===== config.mk =====
export PLATFORM = ihp-sg13g2
export DESIGN_NAME = adpll_gain_sequencer
export DESIGN_NICKNAME = d
export VERILOG_FILES = /design/src/rtl/adpll_gain_sequencer.sv
export SDC_FILE = /design/constraint.sdc
export NUM_CORES = 1
export LEC_CHECK = 0
export BUFFER_PORTS_ARGS = -buffer_cell sg13g2_buf_1
export CAP_MARGIN = 25
export CORE_MARGIN = 20
export CORE_UTILIZATION = 45
export DETAILED_ROUTE_END_ITERATION = 16
export GPL_TIMING_DRIVEN = 0
export PLACE_DENSITY = 0.7
export SYNTH_ARGS = -nofsm -noshare
export SYNTH_HDL_FRONTEND = slang
export SYNTH_SLANG_ARGS = --single-unit

===== constraint.sdc =====
create_clock -name clk -period 2.5 [get_ports clk]
set_input_delay 0 -clock clk [delete_from_list [all_inputs] [get_ports clk]]
set_output_delay 0 -clock clk [all_outputs]
set_load 0.1 [all_outputs]

===== src/rtl/adpll_gain_sequencer.sv =====
// Gain-scheduling / programming sequencer for the ADPLL core: clear, acquisition gains, lock watch,
// tracking gains, loss-of-lock fallback. Optional acquisition timeout via ADPLL_SEQ_TIMEOUT_EN.
module adpll_gain_sequencer #(
    parameter int         W      = 5,
    parameter int         LCW    = 8,
    parameter int         TOW    = 12,
    parameter logic [2:0] SEL_KP = 3'd0,
    parameter logic [2:0] SEL_KI = 3'd1,
    parameter int         LOSS_N = 4
) (
    input  logic           clk,
    input  logic           rst,
    input  logic           start,
    input  logic           stop,
    input  logic [W-1:0]   err_mag,
    input  logic [W-1:0]   acq_kp,
    input  logic [W-1:0]   acq_ki,
    input  logic [W-1:0]   trk_kp,
    input  logic [W-1:0]   trk_ki,
    input  logic [W-1:0]   lock_thresh,
    input  logic [LCW-1:0] lock_cycles,
    output logic           clr,
    output logic           pgm,
    output logic [2:0]     param_sel,
    output logic [W-1:0]   pgm_value,
    output logic           locked,
    output logic           busy,
    output logic [2:0]     state,
    output logic           timeout
);
    typedef enum logic [2:0] {
        IDLE     = 3'd0,
        CLEAR    = 3'd1,
        LOAD_ACQ = 3'd2,
        ACQUIRE  = 3'd3,
        LOAD_TRK = 3'd4,
        TRACK    = 3'd5
    } state_e;

    localparam int LSW = $clog2(LOSS_N + 1);

    state_e         state_q, state_d;
    logic [2:0]     step_q, step_d;
    logic [LCW-1:0] lock_q, lock_d;
    logic [LSW-1:0] loss_q, loss_d;
    logic           clr_q, clr_d, pgm_q, pgm_d, locked_q, locked_d, busy_q, busy_d;
    logic [2:0]     sel_q, sel_d;
    logic [W-1:0]   val_q, val_d;
    logic [LCW-1:0] lock_tgt;
    logic           in_win, wr_d;

    assign in_win   = (err_mag <= lock_thresh);
    assign lock_tgt = (lock_cycles == '0) ? LCW'(1) : lock_cycles;

`ifdef ADPLL_SEQ_TIMEOUT_EN
    localparam logic [TOW-1:0] TO_LAST = {{(TOW-1){1'b1}}, 1'b0};
    logic [TOW-1:0] to_q, to_d;
    logic           tmo_q, tmo_d;
    assign timeout = tmo_q;
`else
    logic [TOW-1:0] unused_tow;
    assign unused_tow = '0;
    assign timeout    = 1'b0;
`endif

    always_comb begin
        state_d = state_q;
        step_d  = step_q;
        lock_d  = '0;
        loss_d  = '0;
`ifdef ADPLL_SEQ_TIMEOUT_EN
        to_d    = '0;
        tmo_d   = tmo_q;
`endif
        case (state_q)
            IDLE: begin
                if (start && !stop) begin
                    state_d = CLEAR;
                    step_d  = '0;
`ifdef ADPLL_SEQ_TIMEOUT_EN
                    tmo_d   = 1'b0;
`endif
                end
            end
            CLEAR: begin
                if (step_q == 3'd1) begin
                    state_d = LOAD_ACQ;
                    step_d  = '0;
                end else begin
                    step_d = step_q + 3'd1;
                end
            end
            LOAD_ACQ, LOAD_TRK: begin
                // Two back-to-back 3-cycle writes: steps 0-2 Kp, steps 3-5 Ki
                if (step_q == 3'd5) begin
                    if (state_q == LOAD_ACQ) state_d = ACQUIRE;
                    else                     state_d = TRACK;
                    step_d = '0;
                end else begin
                    step_d = step_q + 3'd1;
                end
            end
            ACQUIRE: begin
`ifdef ADPLL_SEQ_TIMEOUT_EN
                to_d = to_q + TOW'(1);
`endif
                if (in_win && (lock_q >= lock_tgt - LCW'(1))) begin
                    state_d = LOAD_TRK;
                    step_d  = '0;
                end else if (in_win) begin
                    lock_d = (lock_q == '1) ? lock_q : lock_q + LCW'(1);
`ifdef ADPLL_SEQ_TIMEOUT_EN
                end else if (to_q == TO_LAST) begin
                    state_d = CLEAR;
                    step_d  = '0;
                    tmo_d   = 1'b1;
`endif
                end
`ifdef ADPLL_SEQ_TIMEOUT_EN
                if (in_win && (lock_q < lock_tgt - LCW'(1)) && (to_q == TO_LAST)) begin
                    state_d = CLEAR;
                    step_d  = '0;
                    tmo_d   = 1'b1;
                end
`endif
            end
            TRACK: begin
                if (!in_win) begin
                    if (loss_q == LSW'(LOSS_N - 1)) begin
                        state_d = LOAD_ACQ;
                        step_d  = '0;
                    end else begin
                        loss_d = loss_q + LSW'(1);
                    end
                end
            end
            default: begin
                state_d = IDLE;
                step_d  = '0;
            end
        endcase
        if (stop) begin
            state_d = IDLE;
            step_d  = '0;
        end

        // Outputs are decoded from the next state so they appear registered with it
        wr_d     = (state_d == LOAD_ACQ) || (state_d == LOAD_TRK);
        clr_d    = (state_d == CLEAR);
        pgm_d    = wr_d && ((step_d == 3'd1) || (step_d == 3'd4));
        locked_d = (state_d == TRACK);
        busy_d   = (state_d != IDLE);
        sel_d    = sel_q;
        val_d    = val_q;
        if (wr_d && (step_d == 3'd0)) begin
            sel_d = SEL_KP;
            val_d = (state_d == LOAD_ACQ) ? acq_kp : trk_kp;
        end else if (wr_d && (step_d == 3'd3)) begin
            sel_d = SEL_KI;
            val_d = (state_d == LOAD_ACQ) ? acq_ki : trk_ki;
        end
    end

    always_ff @(posedge clk or posedge rst) begin
        if (rst) begin
            state_q  <= IDLE;
            step_q   <= '0;
            lock_q   <= '0;
            loss_q   <= '0;
            clr_q    <= 1'b0;
            pgm_q    <= 1'b0;
            locked_q <= 1'b0;
            busy_q   <= 1'b0;
            sel_q    <= '0;
            val_q    <= '0;
`ifdef ADPLL_SEQ_TIMEOUT_EN
            to_q     <= '0;
            tmo_q    <= 1'b0;
`endif
        end else begin
            state_q  <= state_d;
            step_q   <= step_d;
            lock_q   <= lock_d;
            loss_q   <= loss_d;
            clr_q    <= clr_d;
            pgm_q    <= pgm_d;
            locked_q <= locked_d;
            busy_q   <= busy_d;
            sel_q    <= sel_d;
            val_q    <= val_d;
`ifdef ADPLL_SEQ_TIMEOUT_EN
            to_q     <= to_d;
            tmo_q    <= tmo_d;
`endif
        end
    end

    assign clr       = clr_q;
    assign pgm       = pgm_q;
    assign param_sel = sel_q;
    assign pgm_value = val_q;
    assign locked    = locked_q;
    assign busy      = busy_q;
    assign state     = state_q;
endmodule

==> results of run 1 <==
-- power breakdown --
group | internal (W) | total [W] | switching, W
Sequential | 0.000638 | 0.000651 | 0.0000135
Combinational | 0.0000712 | 0.000279 | 0.000208
Clock | 0.0000752 | 0.000163 | 0.0000873
-- sequential cells by signal (all words and copies together) (netlist names) --
signal / flops
pgm: 1
param_sel: 1
pgm_value: 5
locked: 1
busy: 1
step_q: 3
state: 3
lock_q: 8
clr: 1
loss_q: 3
-- cells in the final DEF, fill, tap and decap left out, types with 4 or more instances in the layout --
cell	n
nand3_1	9
nor2_1	28
nand3b_1	6
nor2b_1	11
dfrbpq_1	27
nor3_1	9
and2_1	5
buf_4	5
xnor2_1	7
mux2_1	5
mux4_1	5
nand4_1	4
nand2_1	10
a22oi_1	5
buf_1	71
o21ai_1	15
nand2b_1	13
a21o_1	7
inv_1	16
a21oi_1	18
-- logic make-up (layout without fill, tap and decap cells) --
logic type | count (synthesis) | in the layout | synth area share [%]
and+or+nand+nor | 109 | 109 | 29.8
buffers and inverters | 24 | 95 | 4.76
muxes | 10 | 10 | 8.20
AOI/OAI and AO/OA | 49 | 49 | 14.6
other | 1 | 3 | 0.212
DFF | 27 | 27 | 38.6
xor gates and xnor gates | 9 | 9 | 3.81
-- layout make-up --
type	instances	area [µm²]
clock buffers	5	72.6
fillers	423	3220
tie cells	3	21.8
plain buffers	9	81.6
repair buffers	65	483
inverters	15	81.6
flip-flops and latches	27	1320
multi-input cells	177	1940
clock inverters	1	5.44
-- metal layers --
layer / track usage [%] / share of wire (%)
Metal5: 0 / 0
Metal2: 13.9 / 53
Metal3: 9.34 / 46
Metal4: 0 / 0.76
-- metrics by stage --
step | total power [W] | TNS (ps) | utilization (%) | hold slack [ps] | cell area, µm²
5_1_grt | 0.00113 | 0 | 55.4 | 38.5 | 4000
2_1_floorplan | 0.000874 | 0 | - | 133 | 3440
6_report | 0.00109 | 0 | 55.4 | 21.0 | 4000
4_1_cts | 0.00110 | 0 | 55.1 | 12.9 | 3980
3_3_place_gp | 0.000930 | 0 | 53.0 | 209 | 3830
3_5_place_dp | 0.000937 | -345 | 53.8 | 159 | 3890
-- critical path: stages --
cell	delay [ps]
buf_1	120
nor4_2	380
a21oi_2	140
o21ai_1	110
o21ai_1	60
a22oi_1	90
nand4_1	310
a221oi_1	220
buf_2	130
nand3_1	140
nor3_2	120
buf_8	120
mux4_1	230
mux2_1	120
-- worst paths after layout --
check / startpoint / end / slack (ps)
max: lock_cycles[1] / pgm_value[1] / 270
min reg2reg: loss_q[2] / loss_q[2] / 270
min in group asynchronous: rst / lock_q[6] / 210
max in group asynchronous: rst / lock_q[4] / 1970
max reg2reg: lock_q[4] / pgm_value[1] / 280
min: start / busy / 20
-- repair_timing --
action / in CTS / in global routing
endpoints found under the hold margin: 1 / 0
hold buffers: 1 / 0
setup endpoints to repair: 0 / 5
setup buffers: 0 / 3
==> summary.txt, run 1 <==
Outcome
  – Outcome: completed

Yosys
  – Avg Inst Size Synth: 15.0 µm²
  – Cell accounting for the most synthesized area: dfrbpq_1
  – Synth cell count leaders: nor2_1, dfrbpq_1, a21oi_1
  – Synth Warn #: 1
  – Ys flop type: dfrbpq_1
  – Seq/Total Area, Yosys: 38.6%
  – Count leader, synth: nor2_1
  – Cell Area, Synth: 3430 µm²
  – Synth cell types: 34
  – Mapped Cells: 229
  – Top cells by area, synth: dfrbpq_1, nor2_1, mux4_1
  – Yosys top cell area share: 38.6%
  – Synthesized flop and latch total: 27

Setup path
  – Critical Setup Path Class: in2reg
  – Startpoint Class: primary input
  – Worst Path Required: 2580 ps
  – CP max FO: 8
  – CP arrival: 2310 ps
  – R2R cell count: 13
  – Endpoint class of the critical path: flip-flop

Clocking
  – TritonCTS Buffers: 5
  – CTS H-tree depth: 2
  – Post_cts resized: 0
  – Clock Pin Slew Worst Setup and Hold Paths: 50 ps
  – CTS root buf: buf_4
  – Worst-Skew Late Latency: 190 ps
  – CTS Sinks: 27
  – TritonCTS clock tree: built
  – Clock buffer depth: 2

Power and ir drop
  – Power per cell area: 273 nW/µm²
  – Peak supply drop: 3.85 mV
  – Leakage: 214 nW

Die
  – Well Taps: 0
  – Area of the core: 7220 µm²
  – Die Y: 127 µm
  – Die area: 16200 µm²
  – Die width: 127 µm
  – Initial core utilization: 47.5%
  – Row cnt: 22
  – IO Count: 58

Min path
  – Worst hold path class: in2reg
  – WHS Path Cells: 3

Detailed routing
  – Remaining DRCs: 0
  – DR WL Metal4: 51 µm
  – Metal3 WL: 3.09 mm
  – DRT Pass-1 Iters: 4
  – 1st-iter DRT viols: 69
  – Routed wire length: 6.72 mm
  – Vias/cell: 5.75
  – Wl on Metal2: 3.59 mm
  – Via count: 1737
  – Routed wire per std cell: 22.3 µm
  – ANT nets after route: 0

Global routing
  – Largest net degree at the start of global routing: 9
  – Vias in the first global route: 1824
  – First-pass GRT wire length: 10.6 mm
  – Gr ovfl total: 0
  – Total track usage: 5.66%
  – Initial antenna violation count: 0

Finish
  – Nets@finish: 345
  – Area added between synthesis and finish: 16.8%
  – Layout cell share with drive strength beyond 1: 4.64%
  – Antenna Cells: 0
  – Layout Cells excl Fill: 302

Timing
  – Fin crit share: 89.2%
  – Max-fanout violation count: 0
  – RSZ-0062 raised after global routing: no
  – Clock period minus worst slack: 2230 ps
  – Fin. max-slew vios: 0
  – Final Setup Violations: 0
  – Maximum clock frequency: 0.448 GHz
  – Worst-Margin Slew: 429 ps
  – Relative slew slack: 82.9%
  – Final Hold Viols: 0
  – Clock skew: 4.75 ps
  – Setup slack after layout: 270 ps

Placed design
  – # port buffers: 53
  – DP HPWL: 5.56 mm
  – Worst slack, placed: -83.9 ps
  – Placer Congestion: 0.586
  – Inst Count DP: 292

Job
  – Max Cap Viol: 0
No activity file was read; power rests on OpenSTA's default activity.
==> run 2, diff against run 1 <==
--- a/config.mk
+++ b/config.mk
@@ -8,10 +8,9 @@
 export BUFFER_PORTS_ARGS = -buffer_cell sg13g2_buf_1
 export CAP_MARGIN = 25
 export CORE_MARGIN = 20
-export CORE_UTILIZATION = 45
+export CORE_UTILIZATION = 35
 export DETAILED_ROUTE_END_ITERATION = 16
 export GPL_TIMING_DRIVEN = 0
-export PLACE_DENSITY = 0.7
 export SYNTH_ARGS = -nofsm -noshare
 export SYNTH_HDL_FRONTEND = slang
 export SYNTH_SLANG_ARGS = --single-unit
==> run 2 against run 1 <==
Compared with the run above: combinational power is essentially flat; cell area is 0.45% lower; sequential share of layout area up 0.15 points; critical path depth down 1; sequential power barely moved; hold slack lost 17 ps.
==> summary.txt, run 2 (synthesis results as in run 1) <==
Timing
  – Final Setup Violations: 0 (unchanged)
  – Worst-Margin Slew: 432 ps (was 429 ps)
  – Final hold slack: 3.92 ps (was 21.0 ps)
  – Fin. max-slew vios: 0 (unchanged)
  – Maximum clock frequency: 0.429 GHz (was 0.448 GHz)
  – Setup TNS Final: 0 ps (unchanged)
  – Clock skew: 9.10 ps (was 4.75 ps)
  – Max-fanout violation count: 0 (unchanged)
  – Fin crit share: 93.2% (was 89.2%)
  – Relative slew slack: 82.8% (was 82.9%)
  – Clock period minus worst slack: 2330 ps (was 2230 ps)
  – Final Hold Viols: 0 (unchanged)
  – Setup slack after layout: 171 ps (was 270 ps)

Die
  – Die width: 139 µm (was 127 µm)
  – Well Taps: 0 (unchanged)
  – Area of the core: 9300 µm² (was 7220 µm²)
  – IO Count: 58 (unchanged)
  – Initial core utilization: 36.9% (was 47.5%)
  – Row cnt: 25 (was 22)
  – Die area: 19300 µm² (was 16200 µm²)
  – Die Y: 139 µm (was 127 µm)

Setup path
  – Startpoint Class: primary input (unchanged)
  – Crit-path max cell delay: 370 ps (was 380 ps)
  – CP arrival: 2410 ps (was 2310 ps)
  – Slowest stage cell, crit path: nor4_2 (unchanged)
  – Crit-path cells: buf_1 -> nor4_2 -> a21oi_2 -> o21ai_1 -> o21ai_1 -> a22oi_1 -> nand4_1 -> a221oi_1 -> nand3_1 -> nor3_2 -> buf_8 -> mux4_1 -> mux2_1 (was buf_1 -> nor4_2 -> a21oi_2 -> o21ai_1 -> o21ai_1 -> a22oi_1 -> nand4_1 -> a221oi_1 -> buf_2 -> nand3_1 -> nor3_2 -> buf_8 -> mux4_1 -> mux2_1)
  – Critical Setup Path Class: in2reg (unchanged)
  – Worst Path Required: 2580 ps (about the same)
  – Endpoint class of the critical path: flip-flop (unchanged)
  – CP dominant cell by count: o21ai_1 (unchanged)
  – CP max FO: 8 (unchanged)

Detailed routing
  – ANT nets after route: 0 (unchanged)
  – Via count: 1776 (was 1737)
  – Routed wire per std cell: 22.9 µm (was 22.3 µm)
  – DRT Pass-1 Iters: 4 (unchanged)
  – Routed wire length: 6.91 mm (was 6.72 mm)
  – Remaining DRCs: 0 (unchanged)
  – Vias/cell: 5.90 (was 5.75)
  – 1st-iter DRT viols: 106 (was 69)

Finish
  – Nets@finish: 344 (was 345)
  – Post-route cell area: 3990 µm² (was 4000 µm²)
  – Layout fillers: 589 (was 423)
  – Antenna Cells: 0 (unchanged)
  – Layout cell share with drive strength beyond 1: 4.32% (was 4.64%)
  – Largest register FFs: 8 (unchanged)
  – Most frequent cells in the layout: buf_1, nor2_1, dfrbpq_1, a21oi_1, inv_1 (unchanged)
  – Commonest non-fill, non-tap cell in the layout: buf_1 (unchanged)
  – Most flops, register: lock_q (unchanged)
  – Area added between synthesis and finish: 16.2% (was 16.8%)

Global routing
  – Total track usage: 4.91% (was 5.66%)
  – First-pass GRT wire length: 11.2 mm (was 10.6 mm)
  – Largest net degree at the start of global routing: 9 (unchanged)
  – Initial antenna violation count: 0 (unchanged)
  – Gr ovfl total: 0 (unchanged)
  – Vias in the first global route: 1871 (was 1824)

Placed design
  – DP HPWL: 5.65 mm (was 5.56 mm)
  – Cell Area, Placed: 3890 µm² (unchanged)
  – Worst slack, placed: -42.3 ps (was -83.9 ps)
  – Placer Congestion: 0.599 (was 0.586)
  – # port buffers: 53 (unchanged)

Clocking
  – Clock buffer depth: 2 (unchanged)
  – TritonCTS clock tree: built (unchanged)
  – CTS H-tree depth: 2 (unchanged)
  – Clock Pin Slew Worst Setup and Hold Paths: 50 ps (about the same)
  – Hold_buf cts: 0 (was 1)
  – TritonCTS Buffers: 5 (unchanged)
  – Worst-Skew Late Latency: 200 ps (was 190 ps)
  – CTS root buf: buf_4 (unchanged)
  – CTS Sinks: 27 (unchanged)

Job
  – Max Cap Viol: 0 (unchanged)

Min path
  – Worst hold path class: in2reg (unchanged)

Power and ir drop
  – Leakage: 345 nW (was 214 nW)
  – Overall power: 0.00109 W (about the same)
  – Peak supply drop: 2.10 mV (was 3.85 mV)
  – Power per cell area: 274 nW/µm² (was 273 nW/µm²)

Outcome
  – Outcome: completed (unchanged)
-- run 2: power breakdown --
group          switching [W]  internal (W)  total, W
clock network      0.0000909     0.0000753  0.000166
registers          0.0000123      0.000638  0.000650
logic               0.000208     0.0000699  0.000278
-- run 2: layout make-up --
class | instances | area (µm²) | share of cell area [%]
Clock inverter | 1 | 5.44 | 0.137
Buffer | 9 | 81.6 | 2.05
Multi-Input combinational cell | 177 | 1940 | 48.6
Tie cell | 3 | 21.8 | 0.546
Sequential cell | 27 | 1320 | 33.2
Inverter | 15 | 81.6 | 2.05
Timing Repair Buffer | 64 | 464 | 11.7
Clock buffer | 5 | 72.6 | 1.82
-- run 2: metal layers --
metal,vias up,routed length [µm],part of all wire [%],track usage [%]
Metal5,-,0,0,0
Metal4,0,51,0.74,0
Metal2,786,3390,49,11.1
Metal1,972,-,-,-
Metal3,18,3460,50,8.80
-- run 2: critical path: cells and delay by family --
| kind | cells | cell delay (ps) |
|---|---|---|
| AND/OR/NAND/NOR | 4 | 1070 |
| multiplexers | 2 | 340 |
| buffers and inverters | 2 | 240 |
| AO/OA/AOI/OAI | 5 | 750 |
-- run 2: what timing repair did --
| action | in CTS | in global routing |
|---|---|---|
| gates resized for setup | 0 | 0 |
| setup buffers | 0 | 3 |
| endpoints found under the setup margin | 0 | 5 |
-- run 2: path summary, 6_finish.rpt --
check | from | to | slack (ps) | cells past startpoint
worst max register to register | lock_q[4] | pgm_value[4] | 180 | 12
worst min-delay path | start | busy | 4 | 3
worst min register to register | loss_q[2] | loss_q[2] | 270 | 2
max in group asynchronous | rst | lock_q[3] | 1780 | 5
min in group asynchronous | rst | state[0] | 190 | 3
worst max-delay path | lock_cycles[1] | pgm_value[4] | 170 | 13
-- run 2: per-stage QoR --
step	instances	util [%]
after global routing	301	42.9
after CTS	298	42.6
after floorplan	231	-
after global placement	284	41.2
after detailed placement	292	41.8
final	301	42.9
==> run 3, diff against run 2 <==
--- a/config.mk
+++ b/config.mk
@@ -7,6 +7,7 @@
 export LEC_CHECK = 0
 export BUFFER_PORTS_ARGS = -buffer_cell sg13g2_buf_1
 export CAP_MARGIN = 25
+export CORE_ASPECT_RATIO = 1.1
 export CORE_MARGIN = 20
 export CORE_UTILIZATION = 35
 export DETAILED_ROUTE_END_ITERATION = 16
==> run 3 against run 2 <==
Compared with the run above: worst setup slack improved by 110 ps; count of clock-buffer cells in the layout unchanged; combinational power hardly changed; sequential share of layout area shrank 0.090 points; die area is essentially flat; clock power about the same; core utilization rose by 0.36 points; power is 0.16% higher.
==> summary.txt, run 3 (synthesis results as in run 1) <==
Outcome
  – Outcome: completed (unchanged)

Detailed routing
  – Remaining DRCs: 0 (unchanged)
  – 1st-iter DRT viols: 59 (was 106)
  – Vias/cell: 5.90 (unchanged)
  – ANT nets after route: 0 (unchanged)
  – Via count: 1776 (unchanged)
  – DRT Pass-1 Iters: 4 (unchanged)
  – Routed wire per std cell: 23.0 µm (was 22.9 µm)
  – Routed wire length: 6.93 mm (was 6.91 mm)

Die
  – Row cnt: 26 (was 25)
  – Die width: 134 µm (was 139 µm)
  – Die area: 19300 µm² (about the same)
  – IO Count: 58 (unchanged)
  – Well Taps: 0 (unchanged)
  – Initial core utilization: 37.1% (was 36.9%)
  – Area of the core: 9250 µm² (was 9300 µm²)
  – Die Y: 144 µm (was 139 µm)

Clocking
  – CTS H-tree depth: 2 (unchanged)
  – CTS root buf: buf_4 (unchanged)
  – Worst-Skew Late Latency: 200 ps (about the same)
  – Post_cts resized: 0 (unchanged)
  – TritonCTS Buffers: 5 (unchanged)
  – Clock Pin Slew Worst Setup and Hold Paths: 50 ps (about the same)
  – TritonCTS clock tree: built (unchanged)
  – Clock buffer depth: 2 (unchanged)
  – CTS Sinks: 27 (unchanged)

Finish
  – Layout cell share with drive strength beyond 1: 4.65% (was 4.32%)
  – Area added between synthesis and finish: 16.6% (was 16.2%)
  – Antenna Cells: 0 (unchanged)
  – Final core utilization: 43.2% (was 42.9%)
  – Most flops, register: lock_q (unchanged)
  – Commonest non-fill, non-tap cell in the layout: buf_1 (unchanged)
  – Layout fillers: 602 (was 589)
  – Most frequent cells in the layout: buf_1, nor2_1, dfrbpq_1, a21oi_1, inv_1 (unchanged)
  – Nets@finish: 344 (unchanged)
  – Largest register FFs: 8 (unchanged)

Timing
  – Clock period minus worst slack: 2220 ps (was 2330 ps)
  – Clock skew: 5.47 ps (was 9.10 ps)
  – Fin. max-slew vios: 0 (unchanged)
  – Fin crit share: 88.8% (was 93.2%)
  – RSZ-0062 raised after global routing: no
  – Final Setup Violations: 0 (unchanged)
  – Relative slew slack: 82.7% (was 82.8%)
  – Final hold slack: 6.24 ps (was 3.92 ps)
  – Setup slack after layout: 280 ps (was 171 ps)
  – Setup TNS Final: 0 ps (unchanged)
  – Max-fanout violation count: 0 (unchanged)
  – Maximum clock frequency: 0.451 GHz (was 0.429 GHz)
  – Worst-Margin Slew: 433 ps (was 432 ps)
  – Final Hold Viols: 0 (unchanged)

Setup path
  – Worst Path Required: 2580 ps (about the same)
  – Worst path bufs/invs: 3 (was 2)
  – Crit-path max cell delay: 380 ps (was 370 ps)
  – Slowest stage cell, crit path: nor4_2 (unchanged)
  – CP arrival: 2300 ps (was 2410 ps)
  – CP Launch Point: lock_cycles[1] (unchanged)
  – Startpoint Class: primary input (unchanged)
  – Crit-path cells: buf_1 -> nor4_2 -> nand4_1 -> o21ai_1 -> nor3_1 -> a22oi_1 -> nand4_1 -> a221oi_1 -> buf_2 -> nand3_1 -> nor3_2 -> buf_8 -> mux4_1 -> mux2_1 (was buf_1 -> nor4_2 -> a21oi_2 -> o21ai_1 -> o21ai_1 -> a22oi_1 -> nand4_1 -> a221oi_1 -> nand3_1 -> nor3_2 -> buf_8 -> mux4_1 -> mux2_1)
  – Critical Setup Path Class: in2reg (unchanged)
  – CP dominant cell by count: nand4_1 (was o21ai_1)
  – R2r startpoint: lock_q[4] (unchanged)
  – CP max FO: 8 (unchanged)
  – Cell family with most CP delay: simple AND/OR/NAND/NOR gates (unchanged)
  – Endpoint class of the critical path: flip-flop (unchanged)

Global routing
  – Initial antenna violation count: 0 (unchanged)
  – Vias in the first global route: 1805 (was 1871)
  – Gr ovfl total: 0 (unchanged)
  – First-pass GRT wire length: 10.8 mm (was 11.2 mm)
  – Total track usage: 4.98% (was 4.91%)
  – Largest net degree at the start of global routing: 9 (unchanged)

Power and ir drop
  – Peak supply drop: 1.94 mV (was 2.10 mV)
  – Power per cell area: 274 nW/µm² (about the same)
  – Leakage: 338 nW (was 345 nW)
  – Overall power: 0.00110 W (was 0.00109 W)

Placed design
  – Placer Congestion: 0.568 (was 0.599)
  – Worst slack, placed: 7.79 ps (was -42.3 ps)
  – DP HPWL: 5.67 mm (was 5.65 mm)
  – # port buffers: 53 (unchanged)

Job
  – Max Cap Viol: 0 (unchanged)

Min path
  – Hold Crit Start: start (unchanged)
  – Worst hold path class: in2reg (unchanged)
run 3: area by class of cell:
cell class | instances | area (µm²) | share of cell area (%)
Clock buffer | 5 | 72.6 | 1.82
Tie cell | 3 | 21.8 | 0.545
Inverter | 15 | 81.6 | 2.04
Buffer | 9 | 81.6 | 2.04
Sequential cell | 27 | 1320 | 33.1
Timing Repair Buffer | 64 | 475 | 11.9
Multi-Input combinational cell | 177 | 1940 | 48.4
Clock inverter | 1 | 5.44 | 0.136
run 3: worst min-delay path: stages:
cell and delay, ps:
buf_1 60, nor2_1 60, a21oi_1 60
run 3: power breakdown:
part           switching, W  internal, W
clock             0.0000932    0.0000753
combinational      0.000207    0.0000706
sequential        0.0000126     0.000637
run 3: what timing repair did:
action	4_1_cts	5_1_grt
endpoints found under the setup margin	0	5
setup buffers	0	2
hold buffers	1	0
hold endpoints to repair	1	0
run 3: stage by stage:
step,instances,cell area (µm²)
after floorplan,231,3440
after global placement,284,3830
after detailed placement,292,3890
after CTS,299,3980
after global routing,301,4000
final,301,4000
run 3: path summary, 6_finish.rpt:
check                               endpoint  slack [ps]  cells past startpoint
worst max-delay path            pgm_value[3]         280                     14
max in group asynchronous          lock_q[5]        1740                      5
worst max register to register  pgm_value[3]         280                     13
worst min-delay path                    busy           6                      3
worst min register to register     loss_q[2]         280                      2
min in group asynchronous          lock_q[4]         190                      3
run 3: layer usage:
metal	vias to the layer above	global-route usage (%)	routed length [µm]
Metal5	-	0	0
Metal4	0	0	68
Metal3	17	8.07	3110
Metal2	783	12.4	3760
Metal1	976	-	-
